`config.mk`:
```
export PLATFORM = ihp-sg13g2
export DESIGN_NAME = exec_muldiv_unit_flat
export DESIGN_NICKNAME = d
export VERILOG_FILES = /design/src/rtl/exec_muldiv_unit_if.sv /design/src/rtl/exec_muldiv_unit.sv /design/src/flat_wrapper.sv
export SDC_FILE = /design/constraint.sdc
export NUM_CORES = 1
export LEC_CHECK = 0
export ABC_AREA = 1
export BUFFER_PORTS_ARGS = -buffer_cell sg13g2_buf_4
export CAP_MARGIN = 5
export CELL_PAD_IN_SITES_DETAIL_PLACEMENT = 0
export CELL_PAD_IN_SITES_GLOBAL_PLACEMENT = 2
export CORE_MARGIN = 20
export CORE_UTILIZATION = 41
export DETAILED_ROUTE_END_ITERATION = 12
export HOLD_SLACK_MARGIN = 0.15
export PLACE_DENSITY = 0.93
export SLEW_MARGIN = 20
export SYNTH_ARGS = -nofsm -noshare
export SYNTH_HDL_FRONTEND = slang
export SYNTH_SLANG_ARGS = --single-unit
```
`constraint.sdc`:
```
create_clock -name clk -period 7.35 [get_ports clk]
set_input_delay 1.1025 -clock clk [delete_from_list [all_inputs] [get_ports clk]]
set_output_delay 1.1025 -clock clk [all_outputs]
set_load 0.01 [all_outputs]
```
`src/rtl/exec_muldiv_unit_if.sv`:
```
// ----------------------------------------------------------------------------
// exec_muldiv_unit_if
// Execute-stage handshake between the E-stage datapath / hazard unit and the
// RV32M multiply/divide unit.
//   valid_i   E holds an M-extension op
//   funct3_i  M-extension function select
//   rs1_i     forwarded operand A (sampled on accept only)
//   rs2_i     forwarded operand B (sampled on accept only)
//   flush_i   hazard flush_e, aborts any op in flight
//   stall_o   hold F/D/E (combinational)
//   done_o    1-cycle pulse, result_o valid
//   result_o  result, held until the next completion
// Modports: master = E-stage side, slave = multiply/divide unit.
// ----------------------------------------------------------------------------
interface exec_muldiv_unit_if;
    logic        valid_i;
    logic [2:0]  funct3_i;
    logic [31:0] rs1_i;
    logic [31:0] rs2_i;
    logic        flush_i;
    logic        stall_o;
    logic        done_o;
    logic [31:0] result_o;

    modport master (
        output valid_i, funct3_i, rs1_i, rs2_i, flush_i,
        input  stall_o, done_o, result_o
    );

    modport slave (
        input  valid_i, funct3_i, rs1_i, rs2_i, flush_i,
        output stall_o, done_o, result_o
    );
endinterface

```
`src/rtl/exec_muldiv_unit.sv`:
```
// ----------------------------------------------------------------------------
// exec_muldiv_unit
// Iterative RV32M multiply/divide unit beside the ALU in the execute stage.
// Shift-add multiply and restoring radix-2 divide on operand magnitudes,
// one iteration per cycle, sign applied when the result is formed.
// Ports:
//   clk   rising-edge clock
//   rst   synchronous reset, active-high
//   bus   exec_muldiv_unit_if.slave (valid/funct3/rs1/rs2/flush in,
//         stall/done/result out)
// Parameters:
//   XLEN       operand width, only 32 is supported
//   EARLY_OUT  1: divide-by-zero and signed overflow finish in one cycle
// Optional feature macro: MULDIV_FAST_MUL_EN
//   defined   -> MUL* ops use a registered 33x33 signed multiply (1 cycle)
//   undefined -> MUL* ops are iterative like division
// ----------------------------------------------------------------------------
module exec_muldiv_unit #(
    parameter int unsigned XLEN      = 32,
    parameter bit          EARLY_OUT = 1'b1
) (
    input  logic               clk,
    input  logic               rst,
    exec_muldiv_unit_if.slave  bus
);
    localparam int unsigned W  = XLEN;
    localparam int unsigned W2 = 2 * XLEN;
    localparam int unsigned CW = 5;

    localparam logic [2:0] F_MUL    = 3'b000;
    localparam logic [2:0] F_MULH   = 3'b001;
    localparam logic [2:0] F_MULHSU = 3'b010;
    localparam logic [2:0] F_MULHU  = 3'b011;
    localparam logic [2:0] F_DIV    = 3'b100;
    localparam logic [2:0] F_DIVU   = 3'b101;
    localparam logic [2:0] F_REM    = 3'b110;
    localparam logic [2:0] F_REMU   = 3'b111;

    typedef enum logic [1:0] {
        IDLE = 2'd0,
        RUN  = 2'd1,
        DONE = 2'd2
    } state_e;

    state_e        state_q, state_d;
    logic [CW-1:0] count_q, count_d;
    logic [2:0]    op_q, op_d;
    logic [W-1:0]  hi_q, hi_d;          // partial product high / remainder
    logic [W-1:0]  lo_q, lo_d;          // multiplier / dividend->quotient
    logic [W-1:0]  opb_q, opb_d;        // multiplicand / divisor magnitude
    logic          neg_q, neg_d;        // product / quotient negative
    logic          sa_q, sa_d;          // dividend negative (remainder sign)
    logic          spec_q, spec_d;      // special-case divide in flight
    logic [W-1:0]  spec_res_q, spec_res_d;
    logic          done_q, done_d;
    logic [W-1:0]  result_q, result_d;

    // ---------------- accept-side decode on the live operands ----------------
    logic          accept;
    logic          in_div;
    logic          a_signed, b_signed;
    logic          a_neg, b_neg;
    logic [W-1:0]  abs_a, abs_b;
    logic          div_zero, div_ovf, in_spec;
    logic [W-1:0]  in_spec_res;

    always_comb begin
        accept   = (state_q == IDLE) & bus.valid_i & ~bus.flush_i;
        in_div   = bus.funct3_i[2];
        // MUL low word is sign-independent, so it runs unsigned
        a_signed = (bus.funct3_i == F_MULH) | (bus.funct3_i == F_MULHSU) |
                   (bus.funct3_i == F_DIV)  | (bus.funct3_i == F_REM);
        b_signed = (bus.funct3_i == F_MULH) |
                   (bus.funct3_i == F_DIV)  | (bus.funct3_i == F_REM);
        a_neg    = a_signed & bus.rs1_i[W-1];
        b_neg    = b_signed & bus.rs2_i[W-1];
        abs_a    = a_neg ? (W'(0) - bus.rs1_i) : bus.rs1_i;
        abs_b    = b_neg ? (W'(0) - bus.rs2_i) : bus.rs2_i;

        div_zero = in_div & (bus.rs2_i == W'(0));
        div_ovf  = in_div & ~bus.funct3_i[0] &
                   (bus.rs1_i == {1'b1, {(W-1){1'b0}}}) &
                   (bus.rs2_i == {W{1'b1}});
        in_spec  = div_zero | div_ovf;

        // funct3[1] selects the remainder flavour among divide ops
        in_spec_res = '0;
        if (div_zero) begin
            in_spec_res = bus.funct3_i[1] ? bus.rs1_i : {W{1'b1}};
        end else if (div_ovf) begin
            in_spec_res = bus.funct3_i[1] ? W'(0) : {1'b1, {(W-1){1'b0}}};
        end
    end

`ifdef MULDIV_FAST_MUL_EN
    // Single-cycle signed 33x33 multiply; bit 32 carries operand signedness
    logic [W:0]    fast_a, fast_b;
    logic [W2-1:0] fast_prod;
    logic [W-1:0]  fast_res;

    always_comb begin
        fast_a    = {a_signed & bus.rs1_i[W-1], bus.rs1_i};
        fast_b    = {b_signed & bus.rs2_i[W-1], bus.rs2_i};
        fast_prod = W2'($signed(fast_a) * $signed(fast_b));
        fast_res  = (bus.funct3_i == F_MUL) ? fast_prod[W-1:0] : fast_prod[W2-1:W];
    end
`endif

    // ---------------- one iteration of multiply or divide ----------------
    logic [W:0]    mul_sum;
    logic [W:0]    div_shift, div_diff;
    logic          div_ge;
    logic [W-1:0]  it_hi, it_lo;

    always_comb begin
        mul_sum   = {1'b0, hi_q} + (lo_q[0] ? {1'b0, opb_q} : (W+1)'(0));
        div_shift = {hi_q, lo_q[W-1]};
        div_diff  = div_shift - {1'b0, opb_q};
        div_ge    = ~div_diff[W];
        if (op_q[2]) begin
            it_hi = div_ge ? div_diff[W-1:0] : div_shift[W-1:0];
            it_lo = {lo_q[W-2:0], div_ge};
        end else begin
            it_hi = mul_sum[W:1];
            it_lo = {mul_sum[0], lo_q[W-1:1]};
        end
    end

    // ---------------- sign fix-up and result select ----------------
    logic [W2-1:0] prod, prod_s;
    logic [W-1:0]  quo_s, rem_s, fin_res;

    always_comb begin
        prod   = {it_hi, it_lo};
        prod_s = neg_q ? (W2'(0) - prod) : prod;
        quo_s  = neg_q ? (W'(0) - it_lo) : it_lo;
        rem_s  = sa_q  ? (W'(0) - it_hi) : it_hi;
        unique case (op_q)
            F_MUL:                      fin_res = prod_s[W-1:0];
            F_MULH, F_MULHSU, F_MULHU:  fin_res = prod_s[W2-1:W];
            F_DIV, F_DIVU:              fin_res = quo_s;
            F_REM, F_REMU:              fin_res = rem_s;
            default:                    fin_res = prod_s[W-1:0];
        endcase
    end

    // ---------------- next-state / datapath control ----------------
    always_comb begin
        state_d    = state_q;
        count_d    = count_q;
        op_d       = op_q;
        hi_d       = hi_q;
        lo_d       = lo_q;
        opb_d      = opb_q;
        neg_d      = neg_q;
        sa_d       = sa_q;
        spec_d     = spec_q;
        spec_res_d = spec_res_q;
        done_d     = 1'b0;
        result_d   = result_q;

        unique case (state_q)
            IDLE: begin
                if (accept) begin
                    op_d       = bus.funct3_i;
                    hi_d       = '0;
                    lo_d       = in_div ? abs_a : abs_b;
                    opb_d      = in_div ? abs_b : abs_a;
                    neg_d      = a_neg ^ b_neg;
                    sa_d       = a_neg;
                    spec_d     = in_spec;
                    spec_res_d = in_spec_res;
                    count_d    = CW'(W - 1);
                    state_d    = RUN;
                    if (EARLY_OUT && in_spec) begin
                        state_d  = DONE;
                        done_d   = 1'b1;
                        result_d = in_spec_res;
                    end
`ifdef MULDIV_FAST_MUL_EN
                    if (!in_div) begin
                        state_d  = DONE;
                        done_d   = 1'b1;
                        result_d = fast_res;
                    end
`endif
                end
            end
            RUN: begin
                hi_d    = it_hi;
                lo_d    = it_lo;
                count_d = count_q - CW'(1);
                if (count_q == CW'(0)) begin
                    state_d  = DONE;
                    done_d   = 1'b1;
                    result_d = spec_q ? spec_res_q : fin_res;
                end
            end
            DONE: begin
                // valid_i here belongs to the retiring op
                state_d = IDLE;
            end
            default: begin
                state_d = IDLE;
            end
        endcase

        // Flush aborts everything, suppresses completion and holds result
        if (bus.flush_i) begin
            state_d  = IDLE;
            done_d   = 1'b0;
            result_d = result_q;
        end
    end

    // ---------------- state registers ----------------
    always_ff @(posedge clk) begin
        if (rst) begin
            state_q    <= IDLE;
            count_q    <= '0;
            op_q       <= '0;
            hi_q       <= '0;
            lo_q       <= '0;
            opb_q      <= '0;
            neg_q      <= 1'b0;
            sa_q       <= 1'b0;
            spec_q     <= 1'b0;
            spec_res_q <= '0;
            done_q     <= 1'b0;
            result_q   <= '0;
        end else begin
            state_q    <= state_d;
            count_q    <= count_d;
            op_q       <= op_d;
            hi_q       <= hi_d;
            lo_q       <= lo_d;
            opb_q      <= opb_d;
            neg_q      <= neg_d;
            sa_q       <= sa_d;
            spec_q     <= spec_d;
            spec_res_q <= spec_res_d;
            done_q     <= done_d;
            result_q   <= result_d;
        end
    end

    assign bus.done_o   = done_q;
    assign bus.result_o = result_q;
    // Hazard stall is combinational so E holds in the accept cycle itself
    assign bus.stall_o  = bus.valid_i & ~done_q & ~bus.flush_i;

endmodule

```
`src/flat_wrapper.sv`:
```
// flat-port wrapper written by rule: the top's interface ports become plain ports
module exec_muldiv_unit_flat 
#(
    parameter int unsigned XLEN      = 32,
    parameter bit          EARLY_OUT = 1'b1
)
  (clk, rst, bus_valid_i, bus_funct3_i, bus_rs1_i, bus_rs2_i, bus_flush_i, bus_stall_o, bus_done_o, bus_result_o);
  exec_muldiv_unit_if bus_i ();
  input  logic clk;
  input  logic rst;
  input wire logic [$bits(bus_i.valid_i)-1:0] bus_valid_i;
  input wire logic [$bits(bus_i.funct3_i)-1:0] bus_funct3_i;
  input wire logic [$bits(bus_i.rs1_i)-1:0] bus_rs1_i;
  input wire logic [$bits(bus_i.rs2_i)-1:0] bus_rs2_i;
  input wire logic [$bits(bus_i.flush_i)-1:0] bus_flush_i;
  output wire logic [$bits(bus_i.stall_o)-1:0] bus_stall_o;
  output wire logic [$bits(bus_i.done_o)-1:0] bus_done_o;
  output wire logic [$bits(bus_i.result_o)-1:0] bus_result_o;
  assign bus_i.valid_i = bus_valid_i;
  assign bus_i.funct3_i = bus_funct3_i;
  assign bus_i.rs1_i = bus_rs1_i;
  assign bus_i.rs2_i = bus_rs2_i;
  assign bus_i.flush_i = bus_flush_i;
  assign bus_stall_o = bus_i.stall_o;
  assign bus_done_o = bus_i.done_o;
  assign bus_result_o = bus_i.result_o;
  exec_muldiv_unit #(.XLEN(XLEN), .EARLY_OUT(EARLY_OUT)) u_core (.clk(clk), .rst(rst), .bus(bus_i));
endmodule
```
`ihp-sg13g2_excerpts/config.mk`:
```
# Some lines of ihp-sg13g2/config.mk
# A value set with ?= is a default, which the design's own settings replace.
export DONT_USE_CELLS += \
sg13g2_lgcp_1 \
sg13g2_sighold \
sg13g2_slgcp_1 \
sg13g2_dfrbp_2
export IO_PLACER_V ?= Metal2
export IO_PLACER_H ?= Metal3
export CORE_MARGIN ?= 17.5
export PLACE_DENSITY ?= 0.65
export MIN_ROUTING_LAYER    ?= Metal2
export MAX_ROUTING_LAYER    ?= Metal5
```
`ihp-sg13g2_excerpts/tech.lef`:
```
# Some lines of ihp-sg13g2/lef/sg13g2_tech.lef
LAYER Metal2
  TYPE ROUTING ;
  DIRECTION VERTICAL ;
  PITCH 0.48 ;
  WIDTH 0.20 ;
END Metal2
LAYER Metal3
  TYPE ROUTING ;
  DIRECTION HORIZONTAL ;
  PITCH 0.42 ;
  WIDTH 0.20 ;
END Metal3
LAYER Metal4
  TYPE ROUTING ;
  DIRECTION VERTICAL ;
  PITCH 0.48 ;
  WIDTH 0.20 ;
END Metal4
LAYER Metal5
  TYPE ROUTING ;
  DIRECTION HORIZONTAL ;
  PITCH 0.42 ;
  WIDTH 0.20 ;
END Metal5
# Some lines of ihp-sg13g2/lef/sg13g2_stdcell.lef
SITE CoreSite
  CLASS CORE ;
  SIZE 0.48 BY 3.78 ;
END CoreSite
```
`ihp-sg13g2_excerpts/setRC.tcl`:
```
# Some lines of ihp-sg13g2/setRC.tcl
# kohm/um and pF/um, for estimates until the routed wires are extracted.
set_layer_rc -layer Metal2 -resistance 2.53519E-03 -capacitance 1.69121E-04
set_layer_rc -layer Metal3 -resistance 1.54329E-03 -capacitance 1.82832E-04
set_layer_rc -layer Metal4 -resistance 6.31424E-04 -capacitance 1.66454E-04
set_layer_rc -layer Metal5 -resistance 6.84051E-04 -capacitance 8.57431E-05
set_wire_rc -signal -resistance 2.07259E-03 -capacitance 1.73072E-04
set_wire_rc -clock -resistance 2.48603E-03 -capacitance 1.44812E-04
```
`ihp-sg13g2_excerpts/cells.lib`:
```
/* Parts of the Liberty data used for synthesis and timing (excerpt, values as in the source).
   Cells: for some kinds of gate, the type with the most instances after synthesis. It also covers
   part of the worst setup path after synthesis. Some of that path's arcs have their delay table,
   with only the index points near the path's slews and loads. Further tables are examples, with
   their first few index points only. Other cells, attributes and tables are omitted. */
/* ihp-sg13g2/lib/sg13g2_stdcell_typ_1p20V_25C.lib */
library (sg13g2_stdcell_typ_1p20V_25C) {
  delay_model : table_lookup;
  capacitive_load_unit (1,pf);
  leakage_power_unit : "1pW";
  time_unit : "1ns";
  voltage_unit : "1V";
  nom_temperature : 25;
  nom_voltage : 1.2;
  operating_conditions (sg13g2_stdcell_typ_1p20V_25C) {
    process : 1;
    temperature : 25;
    voltage : 1.2;
  }
  power_lut_template (POWER_7x7ds1) {
    variable_1 : input_transition_time;
    variable_2 : total_output_net_capacitance;
  }
  lu_table_template (TIMING_DELAY_7x7ds1) {
    variable_1 : input_net_transition;
    variable_2 : total_output_net_capacitance;
  }
  cell (sg13g2_a21oi_1) {
    area : 9.072;
    cell_leakage_power : 114.477;
    pin (Y) {
      direction : "output";
      function : "!((A1*A2)+B1)";
      internal_power () {
        related_pin : "B1";
        rise_power (POWER_7x7ds1) {
          index_1 ("0.0186, 0.0966");
          index_2 ("0.001, 0.0234");
          values ( \
            "0.00220478, 0.00264468", \
            "0.00214634, 0.00240001" \
          );
        }
      }
    }
    pin (A1) {
      direction : "input";
      capacitance : 0.00301392;
    }
    pin (A2) {
      direction : "input";
      capacitance : 0.00304949;
    }
    pin (B1) {
      direction : "input";
      capacitance : 0.00287829;
    }
  }
  cell (sg13g2_a21oi_2) {
    area : 14.5152;
    pin (Y) {
      direction : "output";
      function : "!((A1*A2)+B1)";
      timing () {
        related_pin : "A2";
        timing_sense : negative_unate;
        timing_type : combinational;
        cell_fall (TIMING_DELAY_7x7ds1) {
          index_1 ("0.0186, 0.0966, 0.174");
          index_2 ("0.001, 0.0468");
          values ( \
            "0.0407251, 0.137925", \
            "0.0687005, 0.175312", \
            "0.0866366, 0.20758" \
          );
        }
      }
    }
    pin (A1) {
      direction : "input";
      capacitance : 0.00581304;
    }
    pin (A2) {
      direction : "input";
      capacitance : 0.00608028;
    }
    pin (B1) {
      direction : "input";
      capacitance : 0.00564011;
    }
  }
  cell (sg13g2_buf_4) {
    area : 14.5152;
    pin (X) {
      direction : "output";
      function : "A";
      timing () {
        related_pin : "A";
        timing_sense : positive_unate;
        timing_type : combinational;
        cell_fall (TIMING_DELAY_7x7ds1) {
          index_1 ("0.0186, 0.0966");
          index_2 ("0.001, 0.0936, 0.156");
          values ( \
            "0.0624446, 0.126646, 0.162059", \
            "0.0998451, 0.165055, 0.200625" \
          );
        }
      }
    }
    pin (A) {
      direction : "input";
      capacitance : 0.00370215;
    }
  }
  cell (sg13g2_inv_1) {
    area : 5.4432;
    cell_leakage_power : 63.0032;
    pin (Y) {
      direction : "output";
      function : "!(A)";
      timing () {
        related_pin : "A";
        timing_sense : negative_unate;
        timing_type : combinational;
        cell_fall (TIMING_DELAY_7x7ds1) {
          index_1 ("0.0186, 0.0966, 0.174");
          index_2 ("0.001, 0.0234, 0.039");
          values ( \
            "0.0198838, 0.0721482, 0.106608", \
            "0.0396842, 0.11785, 0.155482", \
            "0.0504068, 0.151895, 0.196172" \
          );
        }
      }
    }
    pin (A) {
      direction : "input";
      capacitance : 0.00286745;
    }
  }
  cell (sg13g2_nand2_1) {
    area : 7.2576;
    cell_leakage_power : 81.2456;
    pin (Y) {
      direction : "output";
      function : "!(A*B)";
      internal_power () {
        related_pin : "B";
        rise_power (POWER_7x7ds1) {
          index_1 ("0.0186, 0.0966, 0.174");
          index_2 ("0.001, 0.0234, 0.039");
          values ( \
            "0.00191815, 0.00206323, 0.00203896", \
            "0.00176814, 0.00192937, 0.00193448", \
            "0.00188254, 0.00186873, 0.00190522" \
          );
        }
      }
    }
    pin (A) {
      direction : "input";
      capacitance : 0.00288593;
    }
    pin (B) {
      direction : "input";
      capacitance : 0.00297812;
    }
  }
  cell (sg13g2_nand2_2) {
    area : 10.8864;
    pin (Y) {
      direction : "output";
      function : "!(A*B)";
      timing () {
        related_pin : "A";
        timing_sense : negative_unate;
        timing_type : combinational;
        cell_fall (TIMING_DELAY_7x7ds1) {
          index_1 ("0.0186, 0.0966, 0.174");
          index_2 ("0.001, 0.0468");
          values ( \
            "0.027759, 0.128487", \
            "0.0486642, 0.169885", \
            "0.0604594, 0.205843" \
          );
        }
      }
    }
    pin (A) {
      direction : "input";
      capacitance : 0.00559162;
    }
    pin (B) {
      direction : "input";
      capacitance : 0.00571313;
    }
  }
  cell (sg13g2_nor3_2) {
    area : 16.3296;
    pin (Y) {
      direction : "output";
      function : "!(A+B+C)";
      timing () {
        related_pin : "C";
        timing_sense : negative_unate;
        timing_type : combinational;
        cell_rise (TIMING_DELAY_7x7ds1) {
          index_1 ("0.0186, 0.0966");
          index_2 ("0.001, 0.0468");
          values ( \
            "0.0462979, 0.253526", \
            "0.0695274, 0.282839" \
          );
        }
      }
    }
    pin (A) {
      direction : "input";
      capacitance : 0.00575969;
    }
    pin (B) {
      direction : "input";
      capacitance : 0.0057518;
    }
    pin (C) {
      direction : "input";
      capacitance : 0.00557185;
    }
  }
  cell (sg13g2_or2_1) {
    area : 9.072;
    pin (X) {
      direction : "output";
      function : "(A+B)";
      timing () {
        related_pin : "B";
        timing_sense : positive_unate;
        timing_type : combinational;
        cell_fall (TIMING_DELAY_7x7ds1) {
          index_1 ("0.0186, 0.0966");
          index_2 ("0.001, 0.0234");
          values ( \
            "0.0860163, 0.150795", \
            "0.117977, 0.183621" \
          );
        }
      }
    }
    pin (A) {
      direction : "input";
      capacitance : 0.00246875;
    }
    pin (B) {
      direction : "input";
      capacitance : 0.00229712;
    }
  }
}
```
# The excerpt's cells in the synthesized netlist
[synth_cells_by_type]
columns = ["cell_type", "n", "area_um2"]
rows = [
  ["nand2_1", 402, 2917.6],
  ["a21oi_1", 369, 3347.6],
  ["inv_1", 318, 1730.9],
  ["nand2_2", 51, 555.2],
  ["buf_4", 16, 232.2],
  ["nor3_2", 9, 147.0],
  ["a21oi_2", 7, 101.6],
  ["or2_1", 2, 18.1],
  ["other types (27)", 1579, 21929.1],
  ["all cells", 2753, 30979.3],
]

# Slew, load and delay along the worst setup path after synthesis
# Ideal clock, no wire load.
[synth_launch]
kind = "in2reg"
port_arrival_ns = 1.1025
[synth_path_arcs]
columns = ["cell_type", "pins", "edges", "input_transition_ns", "load_cap_pF", "arc_delay_ns"]
rows = [
  ["inv_1", "A->Y", "fall->rise", 0.0000, 0.0061, 0.0293],
  ["nand3_1", "C->Y", "rise->fall", 0.0291, 0.0051, 0.0856],
  ["or2_1", "B->X", "fall->fall", 0.0679, 0.0051, 0.1182],
  ["or2_1", "B->X", "fall->fall", 0.0349, 0.0083, 0.1139],
  ["nor2_2", "B->Y", "fall->rise", 0.0435, 0.0059, 0.0535],
  ["nand2_1", "A->Y", "rise->fall", 0.0468, 0.0057, 0.0595],
  ["nor2_1", "B->Y", "fall->rise", 0.0492, 0.0059, 0.0746],
  ["nand2_1", "A->Y", "rise->fall", 0.0722, 0.0083, 0.0806],
  ["nor2_2", "B->Y", "fall->rise", 0.0670, 0.0089, 0.0708],
  ["inv_1", "A->Y", "rise->fall", 0.0623, 0.0054, 0.0441],
  ["nor3_2", "C->Y", "fall->rise", 0.0312, 0.0087, 0.0850],
  ["nand2_2", "A->Y", "rise->fall", 0.0917, 0.0057, 0.0596],
  ["[... 20 more ...]", "-", "-", "-", "-", "-"],
  ["nor2_1", "B->Y", "fall->rise", 0.0255, 0.0059, 0.0668],
  ["inv_1", "A->Y", "rise->fall", 0.0680, 0.0055, 0.0461],
  ["nor2_2", "B->Y", "fall->rise", 0.0325, 0.0058, 0.0500],
  ["nand3_1", "A->Y", "rise->fall", 0.0445, 0.0026, 0.0622],
  ["buf_2", "A->X", "fall->fall", 0.0591, 0.0208, 0.1068],
  ["nand3_1", "C->Y", "fall->rise", 0.0454, 0.0031, 0.0482],
  ["nand3b_1", "B->Y", "rise->fall", 0.0454, 0.0036, 0.0806],
  ["buf_4", "A->X", "fall->fall", 0.0595, 0.0305, 0.1027],
  ["buf_8", "A->X", "fall->fall", 0.0390, 0.0329, 0.0840],
  ["buf_4", "A->X", "fall->fall", 0.0285, 0.0281, 0.0860],
  ["a21oi_1", "B1->Y", "fall->rise", 0.0364, 0.0062, 0.0817],
  ["a21oi_2", "A2->Y", "rise->fall", 0.0837, 0.0014, 0.0650],
]
[synth_path_end]
arrival_time_ns = 4.0660
required_ns = 7.2272
slack_ns = 3.1612

==> flow_summary.yaml <==
clock_network:
  cts-hold-fix-buffers: 0
  cts_tree: "built"
  clk_pin_slew_worst_paths_ns: 0.03
  h-tree-depth: 5
  clock-root-buffer: "buf_8"
  cts.sink_count: 174
  clk-insertion-delay-late_ns: 0.39
  cts_setup_buffers: 0
  cts_inserted_buffers: 49
  cts_resized: 0
  cts_max_path_buffers: 3
timing:
  finClkSkew_ns: 0.0122
  setup_ws_ns: 2.10
  period_needed_ns: 5.25
  worst_slew_pin_slew_ns: 0.678
  rsz0062_at_grt: "false"
  timing.fmax_mhz: 191
  hold_viol: 0
  drv_fanout: 1
  setup_viol: 0
  tns_ns: 0
  hold_ws_ns: 0.299
  final.period_utilization_pct: 71.4
  slew_violations: 0
  maxSlewHeadroom_pct: 72.9
drt:
  dr_total_vias: 18900
  ant_nets: 0
  detail_route.wl_per_cell_um: 28.3
  drt_first_iter_violations: 1263
  drt_pass1_iterations: 5
  drc: 0
  wl_um: 87200
  routed_via_density: 6.14
place:
  dpl-instance-area_um2: 33300
  hpwl_um: 73700
  preCtsSetupSlack_ns: 1.69
  gp_congestion: 0.560
  portBuffers: 104
  dp.cells: 3013
power:
  power_frac_comb_pct: 20.9
  irDropWorstVdd_uv: 6540
  p_total_mw: 2.97
  seqPwrFrac_pct: 45.6
  power.internal_mw: 2.18
  swShare_pct: 26.3
  leakage_nw: 2600
  pwr-share-clk_pct: 33.5
  switchingPower_uw: 782
  p_per_area_nw_per_um2: 85.2
critical_path:
  max_stage_delay_ns: 0.41
  crit_required_ns: 7.61
  critPathBufInv: 14
  path_depth: 45
  end_kind: "register"
  cp_top_family: "simple AND/OR/NAND/NOR gates"
  critPathLaunchType: "primary input"
  crit_type: "primary input to register"
  ff2ff_path_depth: 39
  cpMaxStageDelayCell: "nand3b_1"
  arrival_ns: 5.51
  crit_top_cell: "inv_1"
  path_max_fanout: 8
hold_path:
  holdCritPathClass: "register to register"
  hold-path-cell-count: 2
final_layout:
  area_delta_synth_final_pct: 12.6
  drive_above_1_share_pct: 9.01
  final_cell_mix: "nand2_1, a21oi_1, inv_1, nor2_1, o21ai_1"
  fin_util_pct: 46.7
  fin_cells: 3076
  antenna_cells: 0
  nNetsFinal: 3135
  final_common_cell: "nand2_1"
  design_area_um2: 34900
logic_synthesis:
  syn_area_um2: 31000
  yosysTopAreaCell: "dfrbpq_1"
  yosys.cell_types.count: 35
  ys_ff_latch: 174
  synth_top_area_share_pct: 27.5
  ys.flop_type: "dfrbpq_1"
  synthTopCellsByArea: "dfrbpq_1, a21oi_1, nand2_1"
  yosysWarnings: 1
  synth.avg_cell_area_um2: 11.3
  synthCells: 2753
  ys_seq_area_share_pct: 27.5
die:
  nWellTaps: 0
  die_x_um: 315
  ios: 105
  rows: 72
  die_h_um: 315
  start_util_pct: 41.5
  die_area_um2: 99200
  coreArea_um2: 74700
grt:
  antenna_found_initial: 0
  grt_max_degree: 17
  grt_util_all_layers_pct: 11.5
  grt_pass1_wl_um: 132000
  grt-ovfl-total: 0
  grt_pass1_vias: 18800
outcome:
  violations: "max-fanout violations"
  status: "complete, but fails checks"
run:
  maxCapViolCount: 0
## path summary, 6_finish.rpt
path / from / end / slack (ns)
min reg2reg: u_core.count_q[0]$_SDFFE_PP0P_ / u_core.count_q[0]$_SDFFE_PP0P_ / 0.30
max: bus_rs2_i[2] / u_core.bus.result_o[1]$_SDFFE_PP0P_ / 2.10
min: u_core.count_q[0]$_SDFFE_PP0P_ / u_core.count_q[0]$_SDFFE_PP0P_ / 0.30
max reg2reg: u_core.opb_q[0]$_SDFFE_PP0P_ / u_core.bus.result_o[26]$_SDFFE_PP0P_ / 2.43
## cell usage after synthesis, types with 7 or more instances
| cell | number |
|---|---|
| buf_8 | 9 |
| buf_2 | 34 |
| a21oi_2 | 7 |
| a21o_1 | 40 |
| inv_2 | 12 |
| nand2_1 | 402 |
| a221oi_1 | 33 |
| nand2b_1 | 61 |
| nand4_1 | 15 |
| buf_4 | 16 |
| xnor2_1 | 119 |
| nand3b_1 | 22 |
| dfrbpq_1 | 174 |
| nor2_1 | 312 |
| and2_1 | 8 |
| nor3_2 | 9 |
| nor2b_1 | 33 |
| nor3_1 | 55 |
| nand2_2 | 51 |
| inv_1 | 318 |
| xor2_1 | 20 |
| o21ai_1 | 241 |
| a21oi_1 | 369 |
| buf_1 | 149 |
| nand3_1 | 146 |
| a22oi_1 | 42 |
| nor2_2 | 38 |
## layer usage
layer,up-vias,routed length (um),global-route usage [%]
Metal1,9555,-,-
Metal2,8680,41600,26.8
Metal3,643,41200,19.6
Metal4,22,4200,0.168
Metal5,-,201,0
## layout make-up
type | instances | area [um2]
flip-flops and latches | 174 | 8520
clock inverters | 14 | 76.2
repair buffers | 295 | 2900
clock buffers | 49 | 1500
multi-input cells | 2038 | 18800
inverters | 332 | 1850
fillers | 4833 | 39800
tie cells | 174 | 1260
## logic make-up (layout without fill, tap and decap cells)
group | after synthesis | after routing | share of synthesized area [%]
XOR/XNOR | 139 | 139 | 6.51
flip-flops | 174 | 174 | 27.5
AND/OR/NAND/NOR | 1167 | 1167 | 31.2
AO/OA/AOI/OAI | 732 | 732 | 22.8
other | 1 | 174 | 0.0234
buffers and inverters | 540 | 690 | 11.9
## power groups by stage
stage | clock (mW) | sequential (mW) | combinational, mW
2_1_floorplan | 0 | 1.36 | 0.424
3_3_place_gp | 0 | 1.36 | 0.604
3_5_place_dp | 0 | 1.36 | 0.608
4_1_cts | 0.999 | 1.35 | 0.611
5_1_grt | 1.05 | 1.36 | 0.688
6_report | 0.996 | 1.35 | 0.621
## flip-flops by register name, indices dropped and copies added, names as in the netlist
register and cells:
u_core.bus.done_o 1, u_core.bus.result_o 32, u_core.count_q 5, u_core.hi_q 32, u_core.lo_q 32, u_core.neg_q 1, u_core.op_q 3, u_core.opb_q 32
u_core.sa_q 1, u_core.spec_q 1, u_core.spec_res_q 32, u_core.state_q 2
## worst register-to-register path: cells and delay by family (launching register included)
family	cells	stage delay, ns
simple gates	33	3.74
flops	1	0.23
compound gates	5	0.75
buf+inv	1	0.07
Note: power is estimated with default switching activity, not from simulation.
